**src/rtl/lsu_pkg.sv**
```systemverilog
// Shared definitions for the load/store unit: access-type encodings, FSM states
// and the access-legality check also used by the decoder.
package lsu_pkg;

   localparam int unsigned LANE_W = 32;
   localparam int unsigned BE_W   = 4;

   localparam logic [2:0] F3_B  = 3'b000;
   localparam logic [2:0] F3_H  = 3'b001;
   localparam logic [2:0] F3_W  = 3'b010;
   localparam logic [2:0] F3_BU = 3'b100;
   localparam logic [2:0] F3_HU = 3'b101;

   typedef enum logic [1:0] {
      IDLE = 2'd0,
      REQ  = 2'd1,
      WAIT = 2'd2,
      RESP = 2'd3
   } lsu_state_t;

   // Stores only have signed encodings; loads add the unsigned byte/half forms.
   function automatic logic lsu_legal(input logic we, input logic [2:0] funct3);
      logic ok;
      ok = (funct3 == F3_B) || (funct3 == F3_H) || (funct3 == F3_W);
      if (!we) begin
         ok = ok || (funct3 == F3_BU) || (funct3 == F3_HU);
      end
      return ok;
   endfunction

endpackage

```
**src/rtl/lsu_lane_align.sv**
```systemverilog
// Byte-lane steering: store-side enables/replication/alignment check and
// load-side lane extraction with sign or zero extension.
module lsu_lane_align
   import lsu_pkg::*;
(
   input  logic [2:0]        st_funct3,
   input  logic [1:0]        st_off,
   input  logic [LANE_W-1:0] st_wdata,
   output logic [BE_W-1:0]   be_c,
   output logic [LANE_W-1:0] st_data_c,
   output logic              misaligned_c,
   input  logic [2:0]        ld_funct3,
   input  logic [1:0]        ld_off,
   input  logic [LANE_W-1:0] ld_rdata,
   output logic [LANE_W-1:0] ld_data_c
);

   logic [LANE_W-1:0] shifted;

   // Enables cover load encodings too so loads drive the accessed lanes.
   always_comb begin
      be_c         = '0;
      st_data_c    = st_wdata;
      misaligned_c = 1'b0;
      case (st_funct3)
         F3_B, F3_BU: begin
            be_c      = 4'b0001 << st_off;
            st_data_c = {4{st_wdata[7:0]}};
         end
         F3_H, F3_HU: begin
            be_c         = 4'b0011 << {st_off[1], 1'b0};
            st_data_c    = {2{st_wdata[15:0]}};
            misaligned_c = st_off[0];
         end
         F3_W: begin
            be_c         = 4'b1111;
            misaligned_c = (st_off != 2'b00);
         end
         default: begin
            be_c = '0;
         end
      endcase
   end

   // Aligned halves have off[0] = 0, so one byte-granular shift serves both sizes.
   assign shifted = ld_rdata >> {ld_off, 3'b000};

   always_comb begin
      ld_data_c = '0;
      case (ld_funct3)
         F3_B:    ld_data_c = {{24{shifted[7]}}, shifted[7:0]};
         F3_BU:   ld_data_c = {24'h0, shifted[7:0]};
         F3_H:    ld_data_c = {{16{shifted[15]}}, shifted[15:0]};
         F3_HU:   ld_data_c = {16'h0, shifted[15:0]};
         F3_W:    ld_data_c = ld_rdata;
         default: ld_data_c = '0;
      endcase
   end

endmodule

```
**src/rtl/load_store_unit.sv**
```systemverilog
// Multi-cycle load/store unit: accepts one access from execute, runs it on the
// req/gnt/rvalid data-memory port and returns a registered response to writeback.
module load_store_unit
   import lsu_pkg::*;
#(
   parameter int unsigned DATA_W     = LANE_W,
   parameter int unsigned DM_ADDRESS = 9,
   parameter int unsigned RF_ADDRESS = 5
) (
   input  logic                  clk,
   input  logic                  reset,
   input  logic                  req_valid,
   output logic                  req_ready,
   input  logic                  req_we,
   input  logic [2:0]            req_funct3,
   input  logic [DATA_W-1:0]     req_addr,
   input  logic [DATA_W-1:0]     req_wdata,
   input  logic [RF_ADDRESS-1:0] req_rd,
   output logic                  mem_req,
   output logic                  mem_we,
   output logic [DM_ADDRESS-1:0] mem_addr,
   output logic [BE_W-1:0]       mem_be,
   output logic [DATA_W-1:0]     mem_wdata,
   input  logic                  mem_gnt,
   input  logic                  mem_rvalid,
   input  logic [DATA_W-1:0]     mem_rdata,
   output logic                  resp_valid,
   input  logic                  resp_ready,
   output logic [DATA_W-1:0]     resp_data,
   output logic [RF_ADDRESS-1:0] resp_rd,
   output logic                  resp_err,
   output logic                  busy
);

   lsu_state_t            state, state_n;
   logic                  we_q, we_n;
   logic [2:0]            f3_q, f3_n;
   logic [1:0]            off_q, off_n;
   logic [RF_ADDRESS-1:0] rd_q, rd_n;

   logic                  req_ready_n, busy_n;
   logic                  mem_req_n, mem_we_n;
   logic [DM_ADDRESS-1:0] mem_addr_n;
   logic [BE_W-1:0]       mem_be_n;
   logic [DATA_W-1:0]     mem_wdata_n;
   logic                  resp_valid_n, resp_err_n;
   logic [DATA_W-1:0]     resp_data_n;
   logic [RF_ADDRESS-1:0] resp_rd_n;

   logic [BE_W-1:0]       be_c;
   logic [LANE_W-1:0]     st_data_c;
   logic [LANE_W-1:0]     ld_data_c;
   logic                  misaligned_c;
   logic                  legal_c;
   logic                  unused_addr_c;

   // Bits above the data-memory window are dropped without a range error.
   assign unused_addr_c = ^req_addr[DATA_W-1:DM_ADDRESS];

   lsu_lane_align u_align (
      .st_funct3    (req_funct3),
      .st_off       (req_addr[1:0]),
      .st_wdata     (req_wdata[LANE_W-1:0]),
      .be_c         (be_c),
      .st_data_c    (st_data_c),
      .misaligned_c (misaligned_c),
      .ld_funct3    (f3_q),
      .ld_off       (off_q),
      .ld_rdata     (mem_rdata[LANE_W-1:0]),
      .ld_data_c    (ld_data_c)
   );

   assign legal_c = lsu_legal(req_we, req_funct3) && !misaligned_c;

   // Next state and next values of every registered output.
   always_comb begin
      state_n      = state;
      we_n         = we_q;
      f3_n         = f3_q;
      off_n        = off_q;
      rd_n         = rd_q;
      mem_req_n    = mem_req;
      mem_we_n     = mem_we;
      mem_addr_n   = mem_addr;
      mem_be_n     = mem_be;
      mem_wdata_n  = mem_wdata;
      resp_valid_n = resp_valid;
      resp_data_n  = resp_data;
      resp_rd_n    = resp_rd;
      resp_err_n   = resp_err;

      case (state)
         IDLE: begin
            if (req_valid) begin
               we_n  = req_we;
               f3_n  = req_funct3;
               off_n = req_addr[1:0];
               rd_n  = req_rd;
               if (!legal_c) begin
                  state_n      = RESP;
                  resp_valid_n = 1'b1;
                  resp_err_n   = 1'b1;
                  resp_data_n  = '0;
                  resp_rd_n    = req_rd;
               end else begin
                  state_n     = REQ;
                  mem_req_n   = 1'b1;
                  mem_we_n    = req_we;
                  mem_addr_n  = {req_addr[DM_ADDRESS-1:2], 2'b00};
                  mem_be_n    = be_c;
                  mem_wdata_n = req_we ? DATA_W'(st_data_c) : '0;
               end
            end
         end
         REQ: begin
            if (mem_gnt) begin
               mem_req_n   = 1'b0;
               mem_we_n    = 1'b0;
               mem_addr_n  = '0;
               mem_be_n    = '0;
               mem_wdata_n = '0;
               if (we_q) begin
                  state_n      = RESP;
                  resp_valid_n = 1'b1;
                  resp_err_n   = 1'b0;
                  resp_data_n  = '0;
                  resp_rd_n    = '0;
               end else begin
                  state_n = WAIT;
               end
            end
         end
         WAIT: begin
            if (mem_rvalid) begin
               state_n      = RESP;
               resp_valid_n = 1'b1;
               resp_err_n   = 1'b0;
               resp_data_n  = DATA_W'(ld_data_c);
               resp_rd_n    = rd_q;
            end
         end
         RESP: begin
            if (resp_ready) begin
               state_n      = IDLE;
               resp_valid_n = 1'b0;
               resp_err_n   = 1'b0;
               resp_data_n  = '0;
               resp_rd_n    = '0;
            end
         end
         default: begin
            state_n = IDLE;
         end
      endcase

      req_ready_n = (state_n == IDLE);
      busy_n      = (state_n != IDLE);
   end

   // State, request latch and output registers.
   always_ff @(posedge clk or negedge reset) begin
      if (!reset) begin
         state      <= IDLE;
         we_q       <= 1'b0;
         f3_q       <= '0;
         off_q      <= '0;
         rd_q       <= '0;
         req_ready  <= 1'b1;
         busy       <= 1'b0;
         mem_req    <= 1'b0;
         mem_we     <= 1'b0;
         mem_addr   <= '0;
         mem_be     <= '0;
         mem_wdata  <= '0;
         resp_valid <= 1'b0;
         resp_data  <= '0;
         resp_rd    <= '0;
         resp_err   <= 1'b0;
      end else begin
         state      <= state_n;
         we_q       <= we_n;
         f3_q       <= f3_n;
         off_q      <= off_n;
         rd_q       <= rd_n;
         req_ready  <= req_ready_n;
         busy       <= busy_n;
         mem_req    <= mem_req_n;
         mem_we     <= mem_we_n;
         mem_addr   <= mem_addr_n;
         mem_be     <= mem_be_n;
         mem_wdata  <= mem_wdata_n;
         resp_valid <= resp_valid_n;
         resp_data  <= resp_data_n;
         resp_rd    <= resp_rd_n;
         resp_err   <= resp_err_n;
      end
   end

endmodule

```
**config.mk**
```make
export PLATFORM = asap7
export DESIGN_NAME = load_store_unit
export DESIGN_NICKNAME = d
export VERILOG_FILES = /design/src/rtl/lsu_pkg.sv /design/src/rtl/lsu_lane_align.sv /design/src/rtl/load_store_unit.sv
export SDC_FILE = /design/constraint.sdc
export NUM_CORES = 1
export LEC_CHECK = 0
export BUFFER_PORTS_ARGS = -buffer_cell BUFx2_ASAP7_75t_R
export CELL_PAD_IN_SITES_DETAIL_PLACEMENT = 1
export CELL_PAD_IN_SITES_GLOBAL_PLACEMENT = 2
export CORE_MARGIN = 1
export CORE_UTILIZATION = 30
export CORNER = TC
export DETAILED_ROUTE_END_ITERATION = 8
export PLACE_DENSITY_LB_ADDON = 0.1
export SYNTH_ARGS = -nofsm -noshare
export SYNTH_HDL_FRONTEND = slang
export SYNTH_SLANG_ARGS = --single-unit
```
**constraint.sdc**
```tcl
# times in ps, capacitances in fF
create_clock -name clk -period 260 [get_ports clk]
set_input_delay 13 -clock clk [delete_from_list [all_inputs] [get_ports clk]]
set_output_delay 13 -clock clk [all_outputs]
set_load 0.5 [all_outputs]
```
* Yosys cells after proc, flatten, opt, wreduce, memory -nomap -nowiden
Cells that the tools add are included. W data, S select, Z words.
Operators by class: reduce and logical (&&, ||, !) cells 18, mux-type cells 57, equality and inequality tests 18, shift operators 3
Operators by type and width (count):
- $mux W32 | 10
- $pmux W32 S5 | 1
- $pmux W32 S2 | 2
- $pmux W32 S4 | 1
- $shr A32 B5 Y16 | 1
- $mux W5 | 6
- $mux W9 | 3
- $pmux W5 S4 | 1
- $pmux W9 S2 | 1
- $mux W1 | 16
- $ne A2 B2 Y1 const B | 7
- $eq A3 B3 Y1 const B | 4
- $mux W4 | 3
- $pmux W4 S3 | 1
- $mux W2 | 5
- $pmux W1 S4 | 2
- $pmux W2 S4 | 1
- $pmux W4 S2 | 1
- $eq A3 B1 Y1 const B | 2
- $eq A3 B2 Y1 const B | 2
- $logic_not A3 Y1 | 2
- $pmux W1 S2 | 3
- $reduce_and A6 Y1 | 1
- $reduce_bool A2 Y1 | 3
- 11 further kinds | 17
Storage, ports and cells: flip-flop bits (word level) 101, input port bits 111

* Longest topological paths before layout
Gate-level depths: netlist (run 1).
depth in word-level cells 11, depth in mapped cells 8, depth with buffers taken out 6

* By module
Synthesis (run 1) repeated with hierarchy kept, for this count alone.
Second synthesis, totals: cells, all modules 745, area total of the unflattened synthesis 93.983 µm²
Modules (own cells, without submodules):
- load_store_unit | area each 72.361 µm², cells an instance 508, instances 1
- lsu_lane_align | area each 21.622 µm², cells an instance 237, instances 1

* Worst setup path after synthesis (run 1)
OpenSTA, ideal clock, no wires.
path type flip-flop to flip-flop, from reg state[0], to reg resp_data[21], setup time 18.9 ps, arrival time 255.4 ps, stages on the path, launching flop included 9, setup slack -14.3 ps, cells stage by stage DFFASRHQNx1 > BUFx3 > AND2x2 > AO21x1 > AO21x1 > NOR2x1 > BUFx3 > BUFx2 > AO22x2
Between the ends: longest elaborated chain between the ends 3
RTL lines:
- from (decl) | line load_store_unit.sv:35 | lsu_state_t state, state_n;
- from (signal assigned) | line load_store_unit.sv:180 | state <= state_n;
- $eq A2 B1 Y1 (tied with other cells) | line load_store_unit.sv:92 | case (state)
- $ne A2 B2 Y1 (no source line)
- $reduce_and A6 Y1 (no source line)
- to (signal assigned) | line load_store_unit.sv:193 | resp_data <= resp_data_n;
- to (decl) | line load_store_unit.sv:29 | output logic [DATA_W-1:0] resp_data,
Parallel ways exist; a longest one is shown, timed or not. A chain may end at the register's enable or synchronous reset.

* Final worst setup path (run 1)
from reg off_q[0], to reg resp_data[14]
Between the ends: longest elaborated chain between the ends 4
RTL lines:
- from (decl) | line load_store_unit.sv:38 | logic [1:0] off_q, off_n;
- from (signal assigned) | line load_store_unit.sv:183 | off_q <= off_n;
- $shr A32 B5 Y16 | line lsu_lane_align.sv:46 | assign shifted = ld_rdata >> {ld_off, 3'b000};
- $pmux W32 S5 | line lsu_lane_align.sv:50 | case (ld_funct3)
- $mux W32 | line load_store_unit.sv:134 | if (mem_rvalid) begin
- $pmux W32 S4 | line load_store_unit.sv:92
No other way between the ends. The select of a mux whose other input is x is not followed.

==> results of run 1 <==
[worst reg2reg max path, stage by stage, from the launching register on]
cell,delay [ps]
DFFASRHQNx1,69
BUFx5,38
AND2x2,33
AO21x1,21
AO22x1,25
AO32x1,31
OA21x2,25
AO21x1,21
[layer usage]
metal | part of all wire, % | GRT usage, % | vias up | wire length, µm
M1 | - | - | 2761 | -
M2 | 39 | 19.62 | 4054 | 980
M3 | 49 | 18.44 | 395 | 1230
M4 | 8.3 | 2.852 | 98 | 208
M5 | 3.8 | 2.462 | 0 | 96
M6 | 0 | 0 | 0 | 0
M7 | 0 | 0 | - | 0
[cells in the final DEF, fill, tap and decap left out, types with 2 or more instances in the layout]
master         n
DFFASRHQNx1   99
OA21x2        18
INVx4          3
AO21x1       106
AO21x2         4
BUFx4          9
AND3x1        19
INVx1        114
OR3x1          5
AO22x2        43
NAND2x1       13
NOR2x1        19
AO32x1        17
TIEHIx1       99
BUFx3         33
TIELOx1        2
OA211x2       17
OAI21x1        4
AND2x2        36
BUFx2        313
AOI21x1        2
BUFx6f         5
OR2x2         17
AO22x1        14
BUFx10         4
[through the flow]
stage,utilization (%),setup WS (ps),cells,power [µW]
after global routing,43.23,-13.37,1149,2315
after global placement,38.32,-9.044,986,1847
after CTS,42.76,-4.571,1137,2184
after floorplan,-,-3.140,696,1539
after detailed placement,38.32,-11.94,986,1861
final,43.23,-6.872,1149,2211
[layout make-up]
| class | instances | area [µm²] | area share [%] |
|---|---|---|---|
| Multi-Input combinational cell | 343 | 35.24 | 30.75 |
| Inverter | 115 | 5.045 | 4.403 |
| Clock inverter | 5 | 0.4520 | 0.3945 |
| Clock buffer | 10 | 1.123 | 0.9798 |
| Tap cell | 120 | 3.499 | 3.054 |
| Tie cell | 101 | 4.418 | 3.855 |
| Timing Repair Buffer | 356 | 27.28 | 23.81 |
| Sequential cell | 99 | 37.53 | 32.75 |
[flip-flops by register name, indices dropped and copies added (netlist names)]
| register | flops |
|---|---|
| resp_valid | 1 |
| mem_addr | 7 |
| rd_q | 5 |
| state | 2 |
| resp_data | 32 |
| resp_err | 1 |
| f3_q | 3 |
| resp_rd | 5 |
| we_q | 1 |
| busy | 1 |
| off_q | 2 |
| mem_wdata | 32 |
| mem_be | 4 |
| mem_req | 1 |
| req_ready | 1 |
| mem_we | 1 |
[kinds of logic after synthesis]
| logic type | Yosys count | share of synthesized area (%) |
|---|---|---|
| flip-flops | 99 | 46.45 |
| AND/OR/NAND/NOR | 116 | 12.99 |
| AO/OA/AOI/OAI | 225 | 30.03 |
| other | 2 | 0.1083 |
| buffers and inverters | 155 | 10.41 |
[worst min-delay path by stage]
stage / from / endpoint / depth (start not counted)
floorplan: reset / req_ready / 0
CTS: req_funct3[2] / f3_q[2] / 4
finish: req_funct3[0] / f3_q[0] / 3
detailed placement: reset / resp_data[17] / 1
global route: req_funct3[0] / f3_q[0] / 3
global placement: reset / resp_data[17] / 1
[cells in the mapped netlist, drive strengths merged (2+ instances only)]
master and instances:
AND3 21, INV 115, OR2 17, BUF 40, OR3 5, OA211 17
NOR2 20, OA21 18, AO22 57, NAND2 13, AO21 108, DFFASRHQN 99
AO32 17, AOI21 2, AND2 37, OAI21 4
[report_power, final]
group	total [µW]	switching, µW	internal (µW)
combinational	1290	599	689
sequential	671	67.4	603
clock	252	163	89.0
total	2210	830	1380
[what timing repair did]
item	4_1_cts	5_1_grt
gates resized for setup	9	16
hold endpoints to repair	118	7
setup endpoints to repair	34	32
gates cloned	1	4
setup buffers	1	1
hold buffers	134	7
pin swaps	4	14
==> reports/results.tsv, run 1 <==
metric	value	unit
clk_latency	66	ps
final_layout_size_suffix_gt1_share	49.76	%
report.final.slew_viol_count	0	
cts_num_sinks	99	
gr-total-overflow	0	
worst_setup_path_start_kind	flip-flop	
critical_path_arrival	329	ps
critPathRequiredTime	322	ps
synth_area	80.79	µm²
reg2reg_depth	7	
criticalPathCategory	flip-flop to flip-flop	
yosysSeqAreaShare	46.45	%
fin_crit_sh	102.6	%
grt_max_degree	48	
wirelength	2515	µm
hold_class	input port to flip-flop	
slowest_stage	DFFASRHQNx1	
cellPowerDensity	19300	nW/µm²
fin_ws	-6.872	ps
clock_path_buffers	2	
ys_types	28	
relSlewSlack	64.07	%
vias	7308	
final.setup_skew	4.295	ps
finalSetupViolCount	14	
dp_hpwl	1760	µm
synth_top_area_share	46.45	%
grt_usage	8.873	%
ff2ff_setup_slack	-7	ps
endpoint_kind	flip-flop	
crit_top_cell	AO21x1	
viasPerCell	6.360	
violations	negative setup slack	
fin_hold_ws	4.057	ps
synth_top_area_cell	DFFASRHQNx1	
ioPinCount	199	
netlist_instances	597	
dieArea	338.9	µm²
ant_nets	0	
gp_congestion	0.5440	
dr.pass1.iters	4	
synth-async-reset-ratio	100.0	%
clock.fmax	3747	MHz
synthFlopType	DFFASRHQNx1	
crit_start	off_q[0]	
nets	1136	
antenna-diode-count	0	
reg2reg_to	resp_data[14]	
crit_fanout	18	
portBuffers	173	
cts_tree	done	
syn_to_final_growth	41.83	%
die_w	18.41	µm
yosys_warnings	1	
crit_buf_inv	1	
die_h	18.41	µm
cp_cell_sequence	BUFx5, AND2x2, AO21x1, AO22x1, AO32x1, OA21x2, AO21x1	
nFillCells	1838	
cts-buffers-inserted	9	
ys_ff_latch	99	
worst-path-stages	7	
cp-endpoint	resp_data[14]	
wl_per_cell	2.189	µm
worst_pin_slew	115.0	ps
final.setup.tns	-35.89	ps
rsz0062_at_grt	yes	
clk_pin_slew	30	ps
coreArea	265.1	µm²
initial_utilization	30.48	%
status	finished, violations left	
irDropWorstVdd	6.118	mV
ys_top_cells_by_area	DFFASRHQNx1, AO21x1, INVx1	
grt_first_pass_wirelength	3852	µm
cp_top_family	compound AO/OA/AOI/OAI gates	
hold_viol_final	0	
min_period	266.9	ps
ctsHtreeMaxLevel	3	
drt_iter0_markers	174	
place_area	101.6	µm²
drv_cap	0	
root_buffer	BUFx4	
leakage	0.08542	µW
stdcell_area	114.6	µm²
std_cell_rows	60	
drc_errors	0	
r2r-start	off_q[0]	
avgSynthCellArea	0.1353	µm²
grt_pass1_vias	7291	
cpPeakStageDelay	69	ps
No activity file was read; power rests on OpenSTA's default activity.
==> run 2, diff against run 1 <==
CORE_ASPECT_RATIO = 1.1   (was unset)
CORE_MARGIN = 3   (was 1)
==> reports/results.tsv, run 2 (same netlist as run 1, synthesis figures left out) <==
metric	value	unit	change
stdcell_area	116.6	µm²	+1.7%
ff2ff_setup_slack	-10	ps	-3 ps
dpl_worst_slack	-7.030	ps	+4.909 ps
final_common_cell	BUFx2		
clk_latency	68	ps	+2 ps
finalSetupViolCount	25		+11
cts_tree	done		
antenna-diode-count	0		unchanged
root_buffer	BUFx4		
crit_buf_inv	2		+1
coreArea	261.2	µm²	-1.4%
fin_cells	1171		+1.9%
internal-power	1425	µW	+3.1%
ctsHtreeMaxLevel	3		unchanged
std_cell_rows	62		+3.3%
ioPinCount	199		unchanged
cellPowerDensity	19570	nW/µm²	+1.4%
slowest_stage	DFFASRHQNx1		
place_inst	989		+0.30%
reg2reg_depth	8		+1
rsz0062_at_grt	yes		
dp_hpwl	2191	µm	+24%
critPathRequiredTime	325	ps	+3 ps
reg_top3	mem_wdata (32), resp_data (32), mem_addr (7)		
cp-endpoint	resp_data[10]		
wl_m2	1047	µm	+6.8%
nFillCells	1839		+0.054%
r2r-start	off_q[0]		
min_from	mem_rdata[16]		
report.final.slew_viol_count	0		unchanged
dr.pass1.iters	4		unchanged
final_layout_size_suffix_gt1_share	49.76	%	about the same
dieArea	502.4	µm²	+48%
worst_setup_path_start_kind	flip-flop		
vias	7412		+1.4%
reg2reg_to	resp_data[10]		
power	2282	µW	+3.2%
worst-path-stages	8		+1
crit_start	off_q[0]		
grt_max_degree	46		-4.2%
initial_utilization	30.92	%	+0.45 points
pwr-share-seq	29.3	%	-1.0 points
clock_path_buffers	2		unchanged
hold_viol_final	0		unchanged
fin_hold_ws	1.858	ps	-2.200 ps
m3WireLength	1415	µm	+15%
ant_nets	0		unchanged
syn_to_final_growth	44.31	%	
leakage	0.08767	µW	+2.6%
criticalPathCategory	flip-flop to flip-flop		
violations	negative setup slack		
crit_top_cell	AO21x1		
hold_class	input port to flip-flop		
routed.top_layer	M5		
clk_pin_slew	31	ps	about the same
switchingPower	857.3	µW	+3.3%
min_period	270.0	ps	+3.139 ps
cts-buffers-inserted	9		unchanged
cp_cell_sequence	BUFx6f, BUFx12f, AND2x2, AO21x1, AO22x1, AO32x1, OA21x2, AO21x1		
most-common-layout-cells	BUFx2, INVx1, AO21x1		
place_area	101.8	µm²	+0.26%
grt_usage	6.958	%	-1.9 points
crit_fanout	11		-7
drv_cap	0		unchanged
wl_per_cell	2.562	µm	+17%
clock.fmax	3704	MHz	-1.2%
grt_first_pass_wirelength	4320	µm	+12%
irDropWorstVdd	7.049	mV	+15%
endpoint_kind	flip-flop		
die_w	21.65	µm	+18%
relSlewSlack	53.93	%	-10 points
final.setup_skew	4.500	ps	+0.2054 ps
drt_iter0_markers	128		-26%
multi_input_area	35.21	µm²	about the same
p_sw_share	37.57	%	+0.057 points
area.sequential	37.53	µm²	unchanged
grt_pass1_vias	7329		+0.52%
viasPerCell	6.330		-0.48%
cts_num_sinks	99		unchanged
critical_path_arrival	335	ps	+6 ps
fin_ws	-10.01	ps	-3.139 ps
status	finished, violations left		
gr-total-overflow	0		unchanged
nets	1153		+1.5%
gp_congestion	0.5436		about the same
wl_m4	382	µm	+84%
portBuffers	173		unchanged
p_clk_share	12.2	%	+0.8 points
combPwrFrac	58.5	%	+0.2 points
cpPeakStageDelay	70	ps	about the same
die_h	23.21	µm	+26%
fin_crit_sh	103.9	%	+1.2 points
cp_top_family	compound AO/OA/AOI/OAI gates		
drc_errors	0		unchanged
wirelength	3000	µm	+19%
worst_pin_slew	147.4	ps	+32.46 ps
run 2: power by group through the flow:
stage	clock network, µW	registers [µW]	logic [µW]
floorplan	0	676	864
global placement	0	682	1190
detailed placement	0	685	1210
CTS	285	672	1320
global route	298	679	1420
finish	280	668	1330
run 2: worst min-delay path by stage:
stage,cells past startpoint,slack [ps],end
2_1_floorplan,0,-14,req_ready
3_5_place_dp,1,32,resp_data[11]
5_1_grt,4,-0.02,mem_wdata[28]
4_1_cts,5,0.1,mem_addr[6]
3_3_place_gp,1,31,resp_data[11]
6_report,4,2,resp_data[16]
run 2: layer usage:
layer  global-route usage [%]  vias to the layer above
M7                          0                        -
M6                          0                        0
M5                      2.592                        0
M4                      4.183                       99
M3                      13.76                      407
M2                      13.54                     4110
M1                          -                     2796
run 2: worst min-delay path: stages:
cell and delay (ps):
BUFx2 15, BUFx2 20, AO21x1 21, AO22x1 19
run 2: what timing repair did:
action,CTS,global route
pin swaps,3,3
endpoints found under the setup margin,31,36
cloned,4,2
resized for setup,8,10
hold buffers,148,8
setup buffers,2,2
endpoints found under the hold margin,127,8
run 2: stage by stage:
step	TNS, ps	utilization (%)
6_report	-131.8	44.63
5_1_grt	-271.6	44.63
4_1_cts	-137.0	44.15
3_5_place_dp	-136.6	38.98
3_3_place_gp	-111.8	38.98
2_1_floorplan	-31.40	-
run 2: area by class of cell:
type	count	area share [%]
tie	101	3.789
timing repair buffer	373	24.80
clock inverter	4	0.3252
clock buffer	12	1.263
sequential	99	32.19
tap	124	3.102
multi-input combinational	343	30.20
inverter	115	4.327
==> run 3, diff against run 2 <==
CORE_MARGIN = 1.2   (was 3)
==> reports/results.tsv, run 3 (same netlist as run 1, synthesis figures left out) <==
metric	value	unit	change
relSlewSlack	65.53	%	+12 points
nFillCells	1848		+0.49%
worst_setup_path_start_kind	flip-flop		
std_cell_rows	63		+1.6%
drc_errors	0		unchanged
reg2reg_depth	7		-1
coreArea	264.5	µm²	+1.3%
rsz0062_at_grt	yes		
power	2232	µW	-2.2%
cp_top_family	compound AO/OA/AOI/OAI gates		
root_buffer	BUFx4		
hold_viol_final	0		unchanged
dp_hpwl	1838	µm	-16%
cts-buffers-inserted	9		unchanged
die_w	18.05	µm	-17%
cpPeakStageDelay	81	ps	+11 ps
cellPowerDensity	19280	nW/µm²	-1.5%
slowest_stage	DFFASRHQNx1		
irDropWorstVdd	7.428	mV	+5.4%
reg_top3	mem_wdata (32), resp_data (32), mem_addr (7)		
viasPerCell	6.406		+1.2%
wirelength	2556	µm	-15%
wl_m2	1000	µm	-4.5%
final.setup_skew	5.957	ps	+1.457 ps
die_h	19.61	µm	-16%
dieArea	353.9	µm²	-30%
cts_tree	done		
criticalPathCategory	flip-flop to flip-flop		
wl_m4	216	µm	-43%
m3WireLength	1236	µm	-13%
cp_cell_sequence	BUFx3, NAND2x1, OA211x2, NOR3x2, AO21x2, AO21x1, AO22x1		
fin_crit_sh	105.8	%	+1.9 points
clk_latency	69	ps	about the same
final_common_cell	BUFx2		
hold_class	input port to flip-flop		
fin_ws	-14.96	ps	-4.949 ps
gp_congestion	0.5643		+3.8%
ctsHtreeMaxLevel	3		unchanged
dpl_worst_slack	-21.70	ps	-14.67 ps
drt_iter0_markers	161		+26%
ant_nets	0		unchanged
leakage	0.08639	µW	-1.5%
grt_max_degree	45		-2.2%
gr-total-overflow	0		unchanged
finalSetupViolCount	29		+16%
critical_path_arrival	340	ps	+5 ps
clock_path_buffers	2		unchanged
dr.pass1.iters	4		unchanged
min_period	275.0	ps	+4.949 ps
worst-path-stages	7		-1
portBuffers	173		unchanged
critPathRequiredTime	326	ps	about the same
status	finished, violations left		
endpoint_kind	flip-flop		
ioPinCount	199		unchanged
initial_utilization	30.54	%	-0.39 points
crit_fanout	8		-3
syn_to_final_growth	43.28	%	
wl_per_cell	2.198	µm	-14%
worst_pin_slew	110.3	ps	-37.13 ps
nets	1143		-0.87%
cts_num_sinks	99		unchanged
violations	negative setup slack		
grt_first_pass_wirelength	3921	µm	-9.2%
hold_depth	4		unchanged
clock.fmax	3637	MHz	-1.8%
crit_buf_inv	1		-1
vias	7450		+0.51%
antenna-diode-count	0		unchanged
routed.top_layer	M5		
grt_usage	8.719	%	+1.8 points
drv_cap	0		unchanged
grt_pass1_vias	7249		-1.1%
final_layout_size_suffix_gt1_share	49.08	%	-0.68 points
clk_pin_slew	33	ps	+2 ps
report.final.slew_viol_count	0		unchanged
most-common-layout-cells	BUFx2, INVx1, AO21x1		
[run 3: area by class of cell]
class                           count  area [µm²]  area share [%]
Sequential cell                    99       37.53           32.42
Multi-Input combinational cell    343       35.11           30.33
Timing Repair Buffer              363       28.04           24.22
Inverter                          115       5.030           4.346
Tie cell                          101       4.418           3.817
Tap cell                          126       3.674           3.174
Clock buffer                       12       1.371           1.184
Clock inverter                      4      0.5832          0.5038
[run 3: routing by layer]
metal  global-route usage, %  up-vias
M4                     2.489      100
M7                         0        -
M1                         -     2777
M6                         0        0
M2                     19.54     4119
M3                     17.84      454
M5                     2.680        0
[run 3: worst paths after layout]
path	startpoint	end	slack, ps
max in group asynchronous	reset	req_ready	170
min in group asynchronous	reset	f3_q[1]	5
min reg2reg	mem_req	mem_req	56
max reg2reg	off_q[0]	resp_data[17]	-15
max	off_q[0]	resp_data[17]	-15
min	mem_rdata[19]	resp_data[19]	2
[run 3: tightest hold or removal path: cells and delay by family]
family	cells	cell delay, ps
buffers and inverters	2	37
AOI/OAI and AO/OA	2	40
[run 3: report_power, final]
group	total, µW	switching [µW]	internal (µW)
clock network	267	163	104
registers	678	74.7	604
logic	1290	592	695
[run 3: through the flow]
| stage | util, % | hold WS (ps) | instances | instance area (µm²) | setup TNS [ps] |
|---|---|---|---|---|---|
| floorplan | - | -13.67 | 696 | 85.28 | -31.40 |
| global placement | 38.55 | 28.36 | 992 | 102.0 | -286.4 |
| detailed placement | 38.55 | 29.71 | 992 | 102.0 | -425.2 |
| CTS | 43.46 | 0.3367 | 1156 | 115.0 | -253.4 |
| global route | 43.76 | 0.1557 | 1163 | 115.8 | -535.0 |
| finish | 43.76 | 2.419 | 1163 | 115.8 | -311.5 |
[run 3: what timing repair did]
| action | in CTS | in global routing |
|---|---|---|
| endpoints found under the hold margin | 108 | 3 |
| endpoints found under the setup margin | 37 | 60 |
| pin swaps | 2 | 4 |
| hold buffers | 144 | 3 |
| setup buffers | 2 | 4 |
| gates resized for setup | 6 | 6 |
| cloned | 2 | 0 |
